## src/rtl/demux_1_to_16_buf.sv

```systemverilog
// rtl/demux_1_to_16_buf.sv - registered 1-to-16 demultiplexer with per-channel holding registers
//
// Purpose:
//   Accepts one word per cycle on a valid/ready input and steers it to one of
//   16 single-entry output channels (or to all 16 at once on broadcast).
//   Every channel has its own valid/ready handshake toward its consumer.
//
// Ports:
//   clock      in   1        system clock, rising edge
//   reset      in   1        synchronous active-high reset
//   in_data    in   bits     input word
//   in_sel     in   4        destination channel, ignored when in_bcast=1
//   in_bcast   in   1        write in_data to all 16 channels
//   in_valid   in   1        input word present
//   in_ready   out  1        input word accepted when in_valid & in_ready
//   out_data   out  16*bits  channel k data at [k*bits +: bits]
//   out_valid  out  16       per-channel holding register full
//   out_ready  in   16       per-channel consumer ready
//   occupancy  out  5        number of full channels, 0..16
module demux_1_to_16_buf #(
    parameter int bits = 1
) (
    input  logic               clock,
    input  logic               reset,
    input  logic [bits-1:0]    in_data,
    input  logic [3:0]         in_sel,
    input  logic               in_bcast,
    input  logic               in_valid,
    output logic               in_ready,
    output logic [16*bits-1:0] out_data,
    output logic [15:0]        out_valid,
    input  logic [15:0]        out_ready,
    output logic [4:0]         occupancy
);

    logic [15:0] free;
    logic [15:0] load;
    logic [15:0] next_valid;
    logic [4:0]  next_count;
    logic        accept;

    // A channel can take a word if it is empty or is being drained this cycle,
    // which gives same-cycle drain-and-refill at full throughput.
    always_comb begin
        free = ~out_valid | out_ready;
    end

    // Broadcast waits until every channel can take the word so no channel is
    // ever overwritten while still holding undelivered data.
    assign in_ready = !reset && (in_bcast ? (&free) : free[in_sel]);
    assign accept   = in_valid && in_ready;

    always_comb begin
        load       = '0;
        next_valid = '0;
        next_count = '0;
        for (int k = 0; k < 16; k++) begin
            load[k]       = accept && (in_bcast || (in_sel == 4'(k)));
            next_valid[k] = load[k] || (out_valid[k] && !out_ready[k]);
            next_count    = next_count + {4'd0, next_valid[k]};
        end
    end

    // Occupancy is registered from the next-state vector so it always matches
    // popcount(out_valid) without a combinational adder tree on the output.
    always_ff @(posedge clock) begin
        if (reset) begin
            out_valid <= '0;
            out_data  <= '0;
            occupancy <= '0;
        end else begin
            out_valid <= next_valid;
            occupancy <= next_count;
            for (int k = 0; k < 16; k++) begin
                if (load[k]) begin
                    out_data[k*bits +: bits] <= in_data;
                end
            end
        end
    end

endmodule

```

## config.mk

```make
export PLATFORM = ihp-sg13g2
export DESIGN_NAME = demux_1_to_16_buf
export DESIGN_NICKNAME = d
export VERILOG_FILES = /design/src/rtl/demux_1_to_16_buf.sv
export SDC_FILE = /design/constraint.sdc
export NUM_CORES = 1
export LEC_CHECK = 0
export ABC_AREA = 1
export ABC_CLOCK_PERIOD_IN_PS = 2800
export CORE_MARGIN = 24
export CORE_UTILIZATION = 31
export CTS_BUF_LIST = sg13g2_buf_8
export CTS_CLUSTER_SIZE = 4
export DETAILED_ROUTE_END_ITERATION = 8
export DONT_BUFFER_PORTS = 1
export PLACE_DENSITY = 0.54
export SLEW_MARGIN = 10
export SYNTH_ARGS = -nofsm -noshare
export SYNTH_HDL_FRONTEND = slang
export SYNTH_SLANG_ARGS = --single-unit
```

## constraint.sdc

```tcl
create_clock -name clock -period 2.8 [get_ports clock]
set_input_delay 0.14 -clock clock [delete_from_list [all_inputs] [get_ports clock]]
set_output_delay 0.14 -clock clock [all_outputs]
set_load 0.1 [all_outputs]
```

==> impl_metrics.py, run 1 <==
metrics = {
    "floorplanning": {
        "core_area_um2": 15000,
        "well_tap_count": 0,
        "fp.dieW_um": 172,
        "rows": 32,
        "initial_utilization_pct": 31.9,
        "dieArea_um2": 29600,
        "die_h_um": 172,
        "io_pins": 63,
    },
    "route": {
        "antenna_left": 0,
        "dr.pass1.iters": 4,
        "dr.first_iter.drc_count": 147,
        "via_count": 2547,
        "drt-total-wl_um": 11200,
        "remaining_drc_errors": 0,
        "drt-wirelength-per-cell_um": 23.5,
        "vias_per_cell": 5.37,
    },
    "power_and_ir_drop": {
        "ir_drop_mv": 5.53,
        "power_leakage_nw": 601,
        "power_mw": 1.53,
        "pwr_density_cell_nw_per_um2": 272,
    },
    "layout": {
        "final_nets": 498,
        "instances_no_fill": 474,
        "area_growth_pct": 18.0,
        "n_antenna_cell": 0,
        "stdcell_area_um2": 5640,
        "drive_gt1_share_pct": 23.8,
        "post-route-util_pct": 37.6,
    },
    "min_path": {
        "hold_path.class": "primary input to flip-flop",
    },
    "sta": {
        "skew_ns": 0.00511,
        "max-slew-margin-rel_pct": 82.1,
        "hold_viol_final": 0,
        "fin_hold_ws_ns": 0.0238,
        "fin_crit_sh_pct": 92.1,
        "worstMarginPinSlew_ns": 0.450,
        "setup_violations": 0,
        "min_period_ns": 2.58,
        "drv_fanout": 0,
        "max_freq_mhz": 388,
        "slew_violations": 0,
    },
    "global_routing": {
        "antenna_found_initial": 0,
        "grt_max_degree": 22,
        "gr-usage-all-layers_pct": 5.09,
        "grt_pass1_vias": 2407,
        "grt_pass1_wl_um": 16400,
        "grt_overflow": 0,
    },
    "clocking": {
        "clkLatencyLatePin_ns": 0.17,
        "cts_max_level": 3,
        "hold_buffers": 0,
        "clk_pin_slew_ns": 0.03,
        "cts_tree": "done",
        "clockBufferDepth": 2,
        "numCtsBuffers": 9,
        "cts.sinks": 37,
        "root_buffer": "buf_8",
    },
    "place": {
        "portBuffers": 0,
        "dp_cells": 438,
        "placed_area_um2": 5090,
        "finalWeightedCongestion": 0.481,
        "hpwl_um": 9140,
    },
    "yosys": {
        "synth_area_leaders": "dfrbpq_1 38%, nand2_1 13%, nand3_1 6.3%",
        "synth_area_um2": 4780,
        "yosysMostFrequentCell": "nand2_1",
        "syn_avg_cell_area_um2": 12.4,
        "synth_top_area_share_pct": 37.9,
        "yosys_warnings": 1,
        "synth_top_area_cell": "dfrbpq_1",
        "ys_top_cells_by_count": "85 x nand2_1, 51 x inv_1, 37 x dfrbpq_1",
        "synth_seq_cells": 37,
        "synth_ff_type": "dfrbpq_1",
        "ys_seq_area_share_pct": 37.9,
        "synthCells": 385,
        "synth_cell_types": 28,
    },
    "worst_setup_path": {
        "cp.required_ns": 2.85,
        "startpoint_type": "flip-flop",
        "critPathKind": "flip-flop to flip-flop",
        "critPathMaxFanout": 5,
        "critPathCaptureType": "flip-flop",
        "critPathArrivalTime_ns": 2.63,
    },
    "flow_run": {
        "maxCapViolCount": 0,
    },
    "run_status": {
        "status": "complete, no violations",
    },
}
[cells by family (layout without fill, tap and decap cells)]
| kind of cell | after synthesis | after routing | synth area share (%) |
|---|---|---|---|
| AND/OR/NAND/NOR | 214 | 214 | 38.6 |
| other | 1 | 37 | 0.152 |
| flip-flops | 37 | 37 | 37.9 |
| AO/OA/AOI/OAI | 60 | 60 | 11.7 |
| XOR/XNOR | 2 | 2 | 0.607 |
| buffers and inverters | 71 | 124 | 11.0 |
[worst paths after layout]
kind / start / endpoint / slack [ns] / cells past startpoint
max: out_valid[1] / occupancy[3] / 0.22 / 25
min: reset / out_valid[2] / 0.02 / 1
max reg2reg: out_valid[1] / occupancy[3] / 0.22 / 25
min reg2reg: out_valid[2] / out_valid[2] / 0.39 / 3
[layout make-up]
| type | instances | area, um^2 |
|---|---|---|
| clock buffers | 9 | 212 |
| clock inverters | 3 | 16.3 |
| multi-input cells | 276 | 2550 |
| fillers | 1018 | 9340 |
| flip-flops and latches | 37 | 1820 |
| repair buffers | 48 | 368 |
| inverters | 64 | 403 |
| tie cells | 37 | 269 |
[timing repair]
item / 4_1_cts / 5_1_grt
endpoints found under the setup margin: 0 / 4
setup buffers: 0 / 24
gates resized for setup: 0 / 42
[routing by layer]
metal | vias to the layer above | GRT usage (%) | part of all wire, % | wire length (um)
Metal2 | 1117 | 13.0 | 54 | 6030
Metal4 | 0 | 0 | 3.7 | 416
Metal5 | - | 0 | 0 | 0
Metal3 | 61 | 7.95 | 42 | 4710
Metal1 | 1369 | - | - | -
[flip-flops by register name, indices dropped and copies added (netlist names)]
register	count
occupancy	5
out_data	16
out_valid	16
[cells in the final DEF (no fill, tap or decap), drive strengths merged]
cell,Yosys,layout
nand3,33,33
tiehi,1,37
nand4,3,3
nand2,107,107
nor2b,18,18
xnor2,1,1
and2,3,3
nand2b,2,2
o21ai,26,26
or2,1,1
dfrbpq,37,37
a21oi,33,33
buf,7,57
inv,64,67
nor3,2,2
nor2,45,45
a21o,1,1
xor2,1,1
[metrics by stage]
stage	setup TNS (ns)	setup WS (ns)
finish	0	0.220
global route	-0.0541	-0.0505
CTS	0	0.149
detailed placement	0	0.175
global placement	0	0.233
floorplan	0	0.185
[worst max-delay path: stages (launching register included)]
cell and delay, ns:
dfrbpq_2 0.18, nand2_2 0.06, nand2_2 0.05, nor2_2 0.07
nand2_2 0.06, nor2_2 0.05, nor2_1 0.04, nor2_2 0.09
nand3_1 0.16, buf_2 0.14, nor2b_2 0.08, nor2b_2 0.05
nand2_2 0.05, nand3_1 0.17, nand2_1 0.08, nand2_2 0.06
nand3_1 0.09, nand3_1 0.16, nand3_1 0.10, nand3_1 0.13
nand3_1 0.08, nand3_1 0.10, o21ai_1 0.16, nand2_1 0.10
nand2_1 0.05, nor2b_2 0.09
[power breakdown]
part / internal [mW] / switching [mW] / total, mW
registers: 0.760 / 0.0914 / 0.851
clock network: 0.239 / 0.153 / 0.393
logic: 0.0919 / 0.196 / 0.288
Note: power is estimated with default switching activity, not from simulation.
==> run 2: changes to the inputs <==
--- a/config.mk
+++ b/config.mk
@@ -8,12 +8,12 @@
 export ABC_AREA = 1
 export ABC_CLOCK_PERIOD_IN_PS = 2800
 export CORE_MARGIN = 24
-export CORE_UTILIZATION = 31
+export CORE_UTILIZATION = 35
 export CTS_BUF_LIST = sg13g2_buf_8
 export CTS_CLUSTER_SIZE = 4
 export DETAILED_ROUTE_END_ITERATION = 8
 export DONT_BUFFER_PORTS = 1
-export PLACE_DENSITY = 0.54
+export PLACE_DENSITY = 0.59
 export SLEW_MARGIN = 10
 export SYNTH_ARGS = -nofsm -noshare
 export SYNTH_HDL_FRONTEND = slang
==> run 2 against run 1 <==
Utilization up 5.3 points. Hold slack about the same. Critical path depth up 6. Combinational power about the same. Largest cell class unchanged. Highest routed layer unchanged.
==> impl_metrics.py, run 2 (synthesis gave the netlist of run 1 again) <==
metrics = {
    "run_status": {
        "status": "complete, no violations",
    },
    "flow_run": {
        "maxCapViolCount": 0,
    },
    "global_routing": {
        "grt_pass1_wl_um": 15300,
        "grt_pass1_vias": 2286,
        "grt_overflow": 0,
        "gr-usage-all-layers_pct": 5.19,
        "grt_max_degree": 22,
        "antenna_found_initial": 0,
    },
    "floorplanning": {
        "die_h_um": 165,
        "core_area_um2": 13200,
        "initial_utilization_pct": 36.1,
        "io_pins": 63,
        "dieArea_um2": 27200,
        "rows": 30,
        "well_tap_count": 0,
        "fp.dieW_um": 165,
    },
    "power_and_ir_drop": {
        "p_sw_share_pct": 28.5,
        "pwr_density_cell_nw_per_um2": 269,
        "combPwrFrac_pct": 18.6,
        "power_mw": 1.53,
        "power_switching_uw": 435,
        "ir_drop_mv": 4.00,
        "p_seq_share_pct": 55.8,
        "pwr-share-clk_pct": 25.6,
        "power_leakage_nw": 490,
        "p_int_mw": 1.09,
    },
    "sta": {
        "setup_tns_ns": 0,
        "max-slew-margin-rel_pct": 81.9,
        "hold_viol_final": 0,
        "slew_violations": 0,
        "fin_hold_ws_ns": 0.0239,
        "setup_violations": 0,
        "min_period_ns": 2.62,
        "drv_fanout": 0,
        "max_freq_mhz": 382,
        "fin_crit_sh_pct": 93.4,
        "worst_slack_ns": 0.184,
        "skew_ns": 0.00717,
        "worstMarginPinSlew_ns": 0.453,
    },
    "route": {
        "via_count": 2515,
        "dr.pass1.iters": 4,
        "vias_per_cell": 5.26,
        "drt-total-wl_um": 10800,
        "antenna_left": 0,
        "drt-wirelength-per-cell_um": 22.6,
        "dr.first_iter.drc_count": 126,
        "remaining_drc_errors": 0,
    },
    "clocking": {
        "root_buffer": "buf_8",
        "clk_pin_slew_ns": 0.03,
        "cts_tree": "done",
        "cts_max_level": 3,
        "clkLatencyLatePin_ns": 0.17,
        "numCtsBuffers": 9,
        "cts.sinks": 37,
        "clockBufferDepth": 2,
    },
    "layout": {
        "final_nets": 502,
        "reg_top3": "out_data x16, out_valid x16, occupancy x5",
        "drive_gt1_share_pct": 23.4,
        "area_growth_pct": 18.7,
        "stdcell_area_um2": 5680,
        "final_common_cell": "nand2_1",
        "instances_no_fill": 478,
        "final_cell_mix": "62 x nand2_1, 53 x inv_1, 50 x buf_1",
        "post-route-util_pct": 42.9,
        "n_antenna_cell": 0,
    },
    "worst_setup_path": {
        "slowest_stage": "dfrbpq_2",
        "cp.required_ns": 2.85,
        "critPathMaxFanout": 7,
        "critPathArrivalTime_ns": 2.67,
        "critPathCaptureType": "flip-flop",
        "startpoint_type": "flip-flop",
        "critPathMostFrequentCell": "nand2_2",
        "cpPeakStageDelay_ns": 0.19,
        "critPathKind": "flip-flop to flip-flop",
    },
    "place": {
        "dp_cells": 437,
        "portBuffers": 0,
        "finalWeightedCongestion": 0.474,
        "placed_area_um2": 5080,
        "hpwl_um": 8710,
        "post-place-ws_ns": 0.111,
    },
    "min_path": {
        "hold_path.class": "primary input to flip-flop",
    },
}
## run 2: cell types whose count changed in the layout (fill, tap and decap cells not counted), moves of 2 or more
cell      before  now
dfrbpq_1      34   30
buf_2          2    0
nor2_2        15   13
dfrbpq_2       3    7
nor2_1        30   32
inv_2          9    7
buf_1         45   50
inv_1         51   53
## run 2: timing repair
action | in CTS | in global routing
hold endpoints to repair | 0 | 0
gates resized for setup | 0 | 43
setup buffers | 0 | 29
endpoints found under the setup margin | 0 | 4
hold buffers | 0 | 0
## run 2: path summary, 6_finish.rpt
path / from / to / slack (ns) / cells after the start
worst max-delay path: out_valid[7] / occupancy[3] / 0.18 / 31
worst min-delay path: reset / out_valid[9] / 0.02 / 1
worst max register to register: out_valid[7] / occupancy[3] / 0.18 / 31
worst min register to register: out_valid[2] / out_valid[2] / 0.33 / 2
## run 2: area by class of cell
| cell class | instances | area, um^2 |
|---|---|---|
| Clock inverter | 3 | 16.3 |
| Sequential cell | 37 | 1830 |
| Fill cell | 870 | 7550 |
| Timing Repair Buffer | 52 | 401 |
| Inverter | 64 | 399 |
| Tie cell | 37 | 269 |
| Multi-Input combinational cell | 276 | 2550 |
| Clock buffer | 9 | 212 |
## run 2: routing by layer
layer,share of wire [%],track usage (%),routed length [um],up-vias
Metal1,-,-,-,1374
Metal2,58,13.8,6230,1088
Metal3,39,7.71,4250,53
Metal4,2.8,0,297,0
Metal5,0,0,0,-
## run 2: worst max-delay path: cells and delay by family, from the launching register on
kind                   cells  cell delay [ns]
buffers and inverters      7             0.45
AOI/OAI and AO/OA          2             0.15
DFF                        1             0.19
and+or+nand+nor           22             1.70
## run 2: power by group through the flow
stage | clock network (mW) | registers [mW] | logic (mW)
detailed placement | 0 | 0.859 | 0.258
global route | 0.426 | 0.856 | 0.315
finish | 0.390 | 0.852 | 0.285
CTS | 0.403 | 0.852 | 0.259
floorplan | 0 | 0.883 | 0.194
global placement | 0 | 0.858 | 0.253
==> run 3: changes to the inputs <==
--- a/config.mk
+++ b/config.mk
@@ -5,7 +5,7 @@
 export SDC_FILE = /design/constraint.sdc
 export NUM_CORES = 1
 export LEC_CHECK = 0
-export ABC_AREA = 1
+export ABC_AREA = 0
 export ABC_CLOCK_PERIOD_IN_PS = 2800
 export CORE_MARGIN = 24
 export CORE_UTILIZATION = 35
@@ -13,7 +13,7 @@
 export CTS_CLUSTER_SIZE = 4
 export DETAILED_ROUTE_END_ITERATION = 8
 export DONT_BUFFER_PORTS = 1
-export PLACE_DENSITY = 0.59
+export PLACE_DENSITY = 0.58
 export SLEW_MARGIN = 10
 export SYNTH_ARGS = -nofsm -noshare
 export SYNTH_HDL_FRONTEND = slang
==> run 3 against run 2 <==
Total power grew 4.3%. Largest cell class unchanged. Critical path depth shrank 14. Critical path type unchanged. Sequential cell count is the same. Count of clock-buffer cells in the layout is the same. Via count grew 12%.
==> impl_metrics.py, run 3 <==
metrics = {
    "yosys": {
        "synth_area_leaders": "dfrbpq_1 34%, a21oi_1 7.3%, o21ai_1 4.9%",
        "yosys_warnings": 1,
        "synth_area_um2": 5320,
        "synth_seq_cells": 37,
        "ys_top_cells_by_count": "43 x a21oi_1, 37 x dfrbpq_1, 29 x o21ai_1",
        "synth_top_area_cell": "dfrbpq_1",
        "synth_top_area_share_pct": 34.1,
        "yosysMostFrequentCell": "a21oi_1",
        "synth_ff_type": "dfrbpq_1",
        "ys_seq_area_share_pct": 34.1,
        "syn_avg_cell_area_um2": 14.4,
        "synthCells": 369,
        "synth_cell_types": 38,
    },
    "worst_setup_path": {
        "cpPeakStageDelay_ns": 0.21,
        "critPathMaxFanout": 5,
        "critPathTopFamily": "simple AND/OR/NAND/NOR gates",
        "critPathCaptureType": "flip-flop",
        "worstPathCellList": "nand2b_1 > nand4_1 > buf_1 > nor4_2 > a22oi_1 > or3_1 > and2_1 > xor2_1 > buf_8 > mux2_1 > nor4_2 > buf_2 > mux2_1 > nand4_1 > nand3b_1 > and2_2 > a221oi_1",
        "critPathKind": "flip-flop to flip-flop",
        "path_buf_inv": 3,
        "slowest_stage": "nand4_1",
        "cp.required_ns": 2.83,
        "critPathArrivalTime_ns": 2.70,
        "startpoint_type": "flip-flop",
    },
    "place": {
        "hpwl_um": 10200,
        "placed_area_um2": 5580,
        "portBuffers": 0,
        "dp_cells": 418,
        "finalWeightedCongestion": 0.508,
    },
    "global_routing": {
        "grt_max_degree": 34,
        "grt_pass1_vias": 2743,
        "antenna_found_initial": 0,
        "grt_overflow": 0,
        "grt_pass1_wl_um": 19300,
        "gr-usage-all-layers_pct": 6.02,
    },
    "min_path": {
        "hold_path.class": "primary input to flip-flop",
    },
    "power_and_ir_drop": {
        "ir_drop_mv": 2.79,
        "power_leakage_nw": 540,
        "pwr_density_cell_nw_per_um2": 264,
        "power_mw": 1.59,
    },
    "layout": {
        "drive_gt1_share_pct": 11.4,
        "final_cell_mix": "43 x buf_1, 41 x a21oi_1, 37 x tiehi",
        "final_common_cell": "buf_1",
        "n_antenna_cell": 0,
        "reg_top3": "out_data x16, out_valid x16, occupancy x5",
        "stdcell_area_um2": 6040,
        "final_nets": 477,
        "instances_no_fill": 456,
        "nFillCells": 938,
        "area_growth_pct": 13.5,
    },
    "sta": {
        "worstMarginPinSlew_ns": 0.466,
        "slew_violations": 0,
        "max-slew-margin-rel_pct": 81.4,
        "hold_viol_final": 0,
        "fin_crit_sh_pct": 95.4,
        "setup_tns_ns": 0,
        "min_period_ns": 2.67,
        "setup_violations": 0,
        "skew_ns": 0.00719,
        "drv_fanout": 0,
        "max_freq_mhz": 374,
    },
    "route": {
        "drt-total-wl_um": 13100,
        "dr.pass1.iters": 4,
        "drt-wirelength-per-cell_um": 28.7,
        "via_count": 2824,
        "remaining_drc_errors": 0,
        "dr.first_iter.drc_count": 196,
        "antenna_left": 0,
        "vias_per_cell": 6.19,
    },
    "floorplanning": {
        "io_pins": 63,
        "well_tap_count": 0,
        "fp.dieW_um": 171,
        "initial_utilization_pct": 36.9,
        "dieArea_um2": 29300,
        "rows": 31,
        "core_area_um2": 14400,
        "die_h_um": 171,
    },
    "clocking": {
        "numCtsBuffers": 9,
        "cts.sinks": 37,
        "cts_tree": "done",
        "clk_pin_slew_ns": 0.03,
        "clockBufferDepth": 2,
        "hold_buffers": 0,
        "cts_max_level": 3,
        "root_buffer": "buf_8",
        "clkLatencyLatePin_ns": 0.18,
    },
    "flow_run": {
        "maxCapViolCount": 0,
    },
    "run_status": {
        "status": "complete, no violations",
    },
}
==> run 3: cell types whose count changed in the layout (fill, tap and decap cells not counted), sizes merged, moves of 9 or more <==
cell	change
a21o	+10
mux2	+13
nor3	+9
inv	-47
xnor2	+12
a21oi	+10
and2	+16
nor2	-16
a22oi	+11
nand3	-24
nand2b	+19
nand2	-79
==> run 3: repair_timing <==
item / 4_1_cts / 5_1_grt
gates resized for setup: 0 / 5
setup buffers: 0 / 23
setup endpoints to repair: 0 / 4
==> run 3: cell families after synthesis <==
family,after synthesis,synth area share (%)
flip-flops,37,34.1
other,1,0.136
buffers and inverters,30,5.66
AND/OR/NAND/NOR,166,29.9
AO/OA/AOI/OAI,101,19.1
multiplexers,15,5.93
XOR/XNOR,19,5.18
==> run 3: per-layer routing <==
layer   track usage [%]  vias to the layer above  wire length [um]
Metal3             10.2                       62              6070
Metal5                0                        -                 0
Metal1                -                     1461                 -
Metal4                0                        0               346
Metal2             14.3                     1301              6670
==> run 3: layout make-up <==
| cell class | instances | area [um^2] | area share (%) |
|---|---|---|---|
| Multi-Input combinational cell | 301 | 3210 | 53.2 |
| Sequential cell | 37 | 1830 | 30.3 |
| Timing Repair Buffer | 52 | 408 | 6.76 |
| Tie cell | 37 | 269 | 4.45 |
| Clock buffer | 9 | 212 | 3.51 |
| Inverter | 14 | 76.2 | 1.26 |
| Clock inverter | 6 | 32.7 | 0.541 |
==> run 3: through the flow <==
stage          worst slack [ns]  hold WS (ns)  util, %
4_1_cts                0.000945        0.0197     40.5
5_1_grt                 -0.0265        0.0195     41.9
3_3_place_gp             0.0742         0.219     38.8
6_report                  0.129        0.0204     41.9
2_1_floorplan           0.00670         0.257        -
3_5_place_dp             0.0243         0.218     38.8
==> run 3: final timing paths <==
path	depth (start not counted)	start	slack, ns	end
worst max-delay path	17	out_valid[12]	0.13	occupancy[3]
worst min-delay path	1	reset	0.02	occupancy[4]
worst max register to register	17	out_valid[12]	0.13	occupancy[3]
worst min register to register	2	out_valid[11]	0.35	out_valid[11]
==> run 3: worst reg2reg max path: stages (launching register included) <==
cell and delay [ns]:
dfrbpq_1 0.17, nand2b_1 0.07, nand4_1 0.21, buf_1 0.12, nor4_2 0.18, a22oi_1 0.14, or3_1 0.20, and2_1 0.12
xor2_1 0.12, buf_8 0.11, mux2_1 0.19, nor4_2 0.15, buf_2 0.13, mux2_1 0.19, nand4_1 0.07, nand3b_1 0.11
and2_2 0.12, a221oi_1 0.13
==> run 3: power breakdown <==
part | internal, mW | switching, mW
Sequential | 0.760 | 0.0841
Clock | 0.242 | 0.158
Combinational | 0.142 | 0.205
Total | 1.14 | 0.447
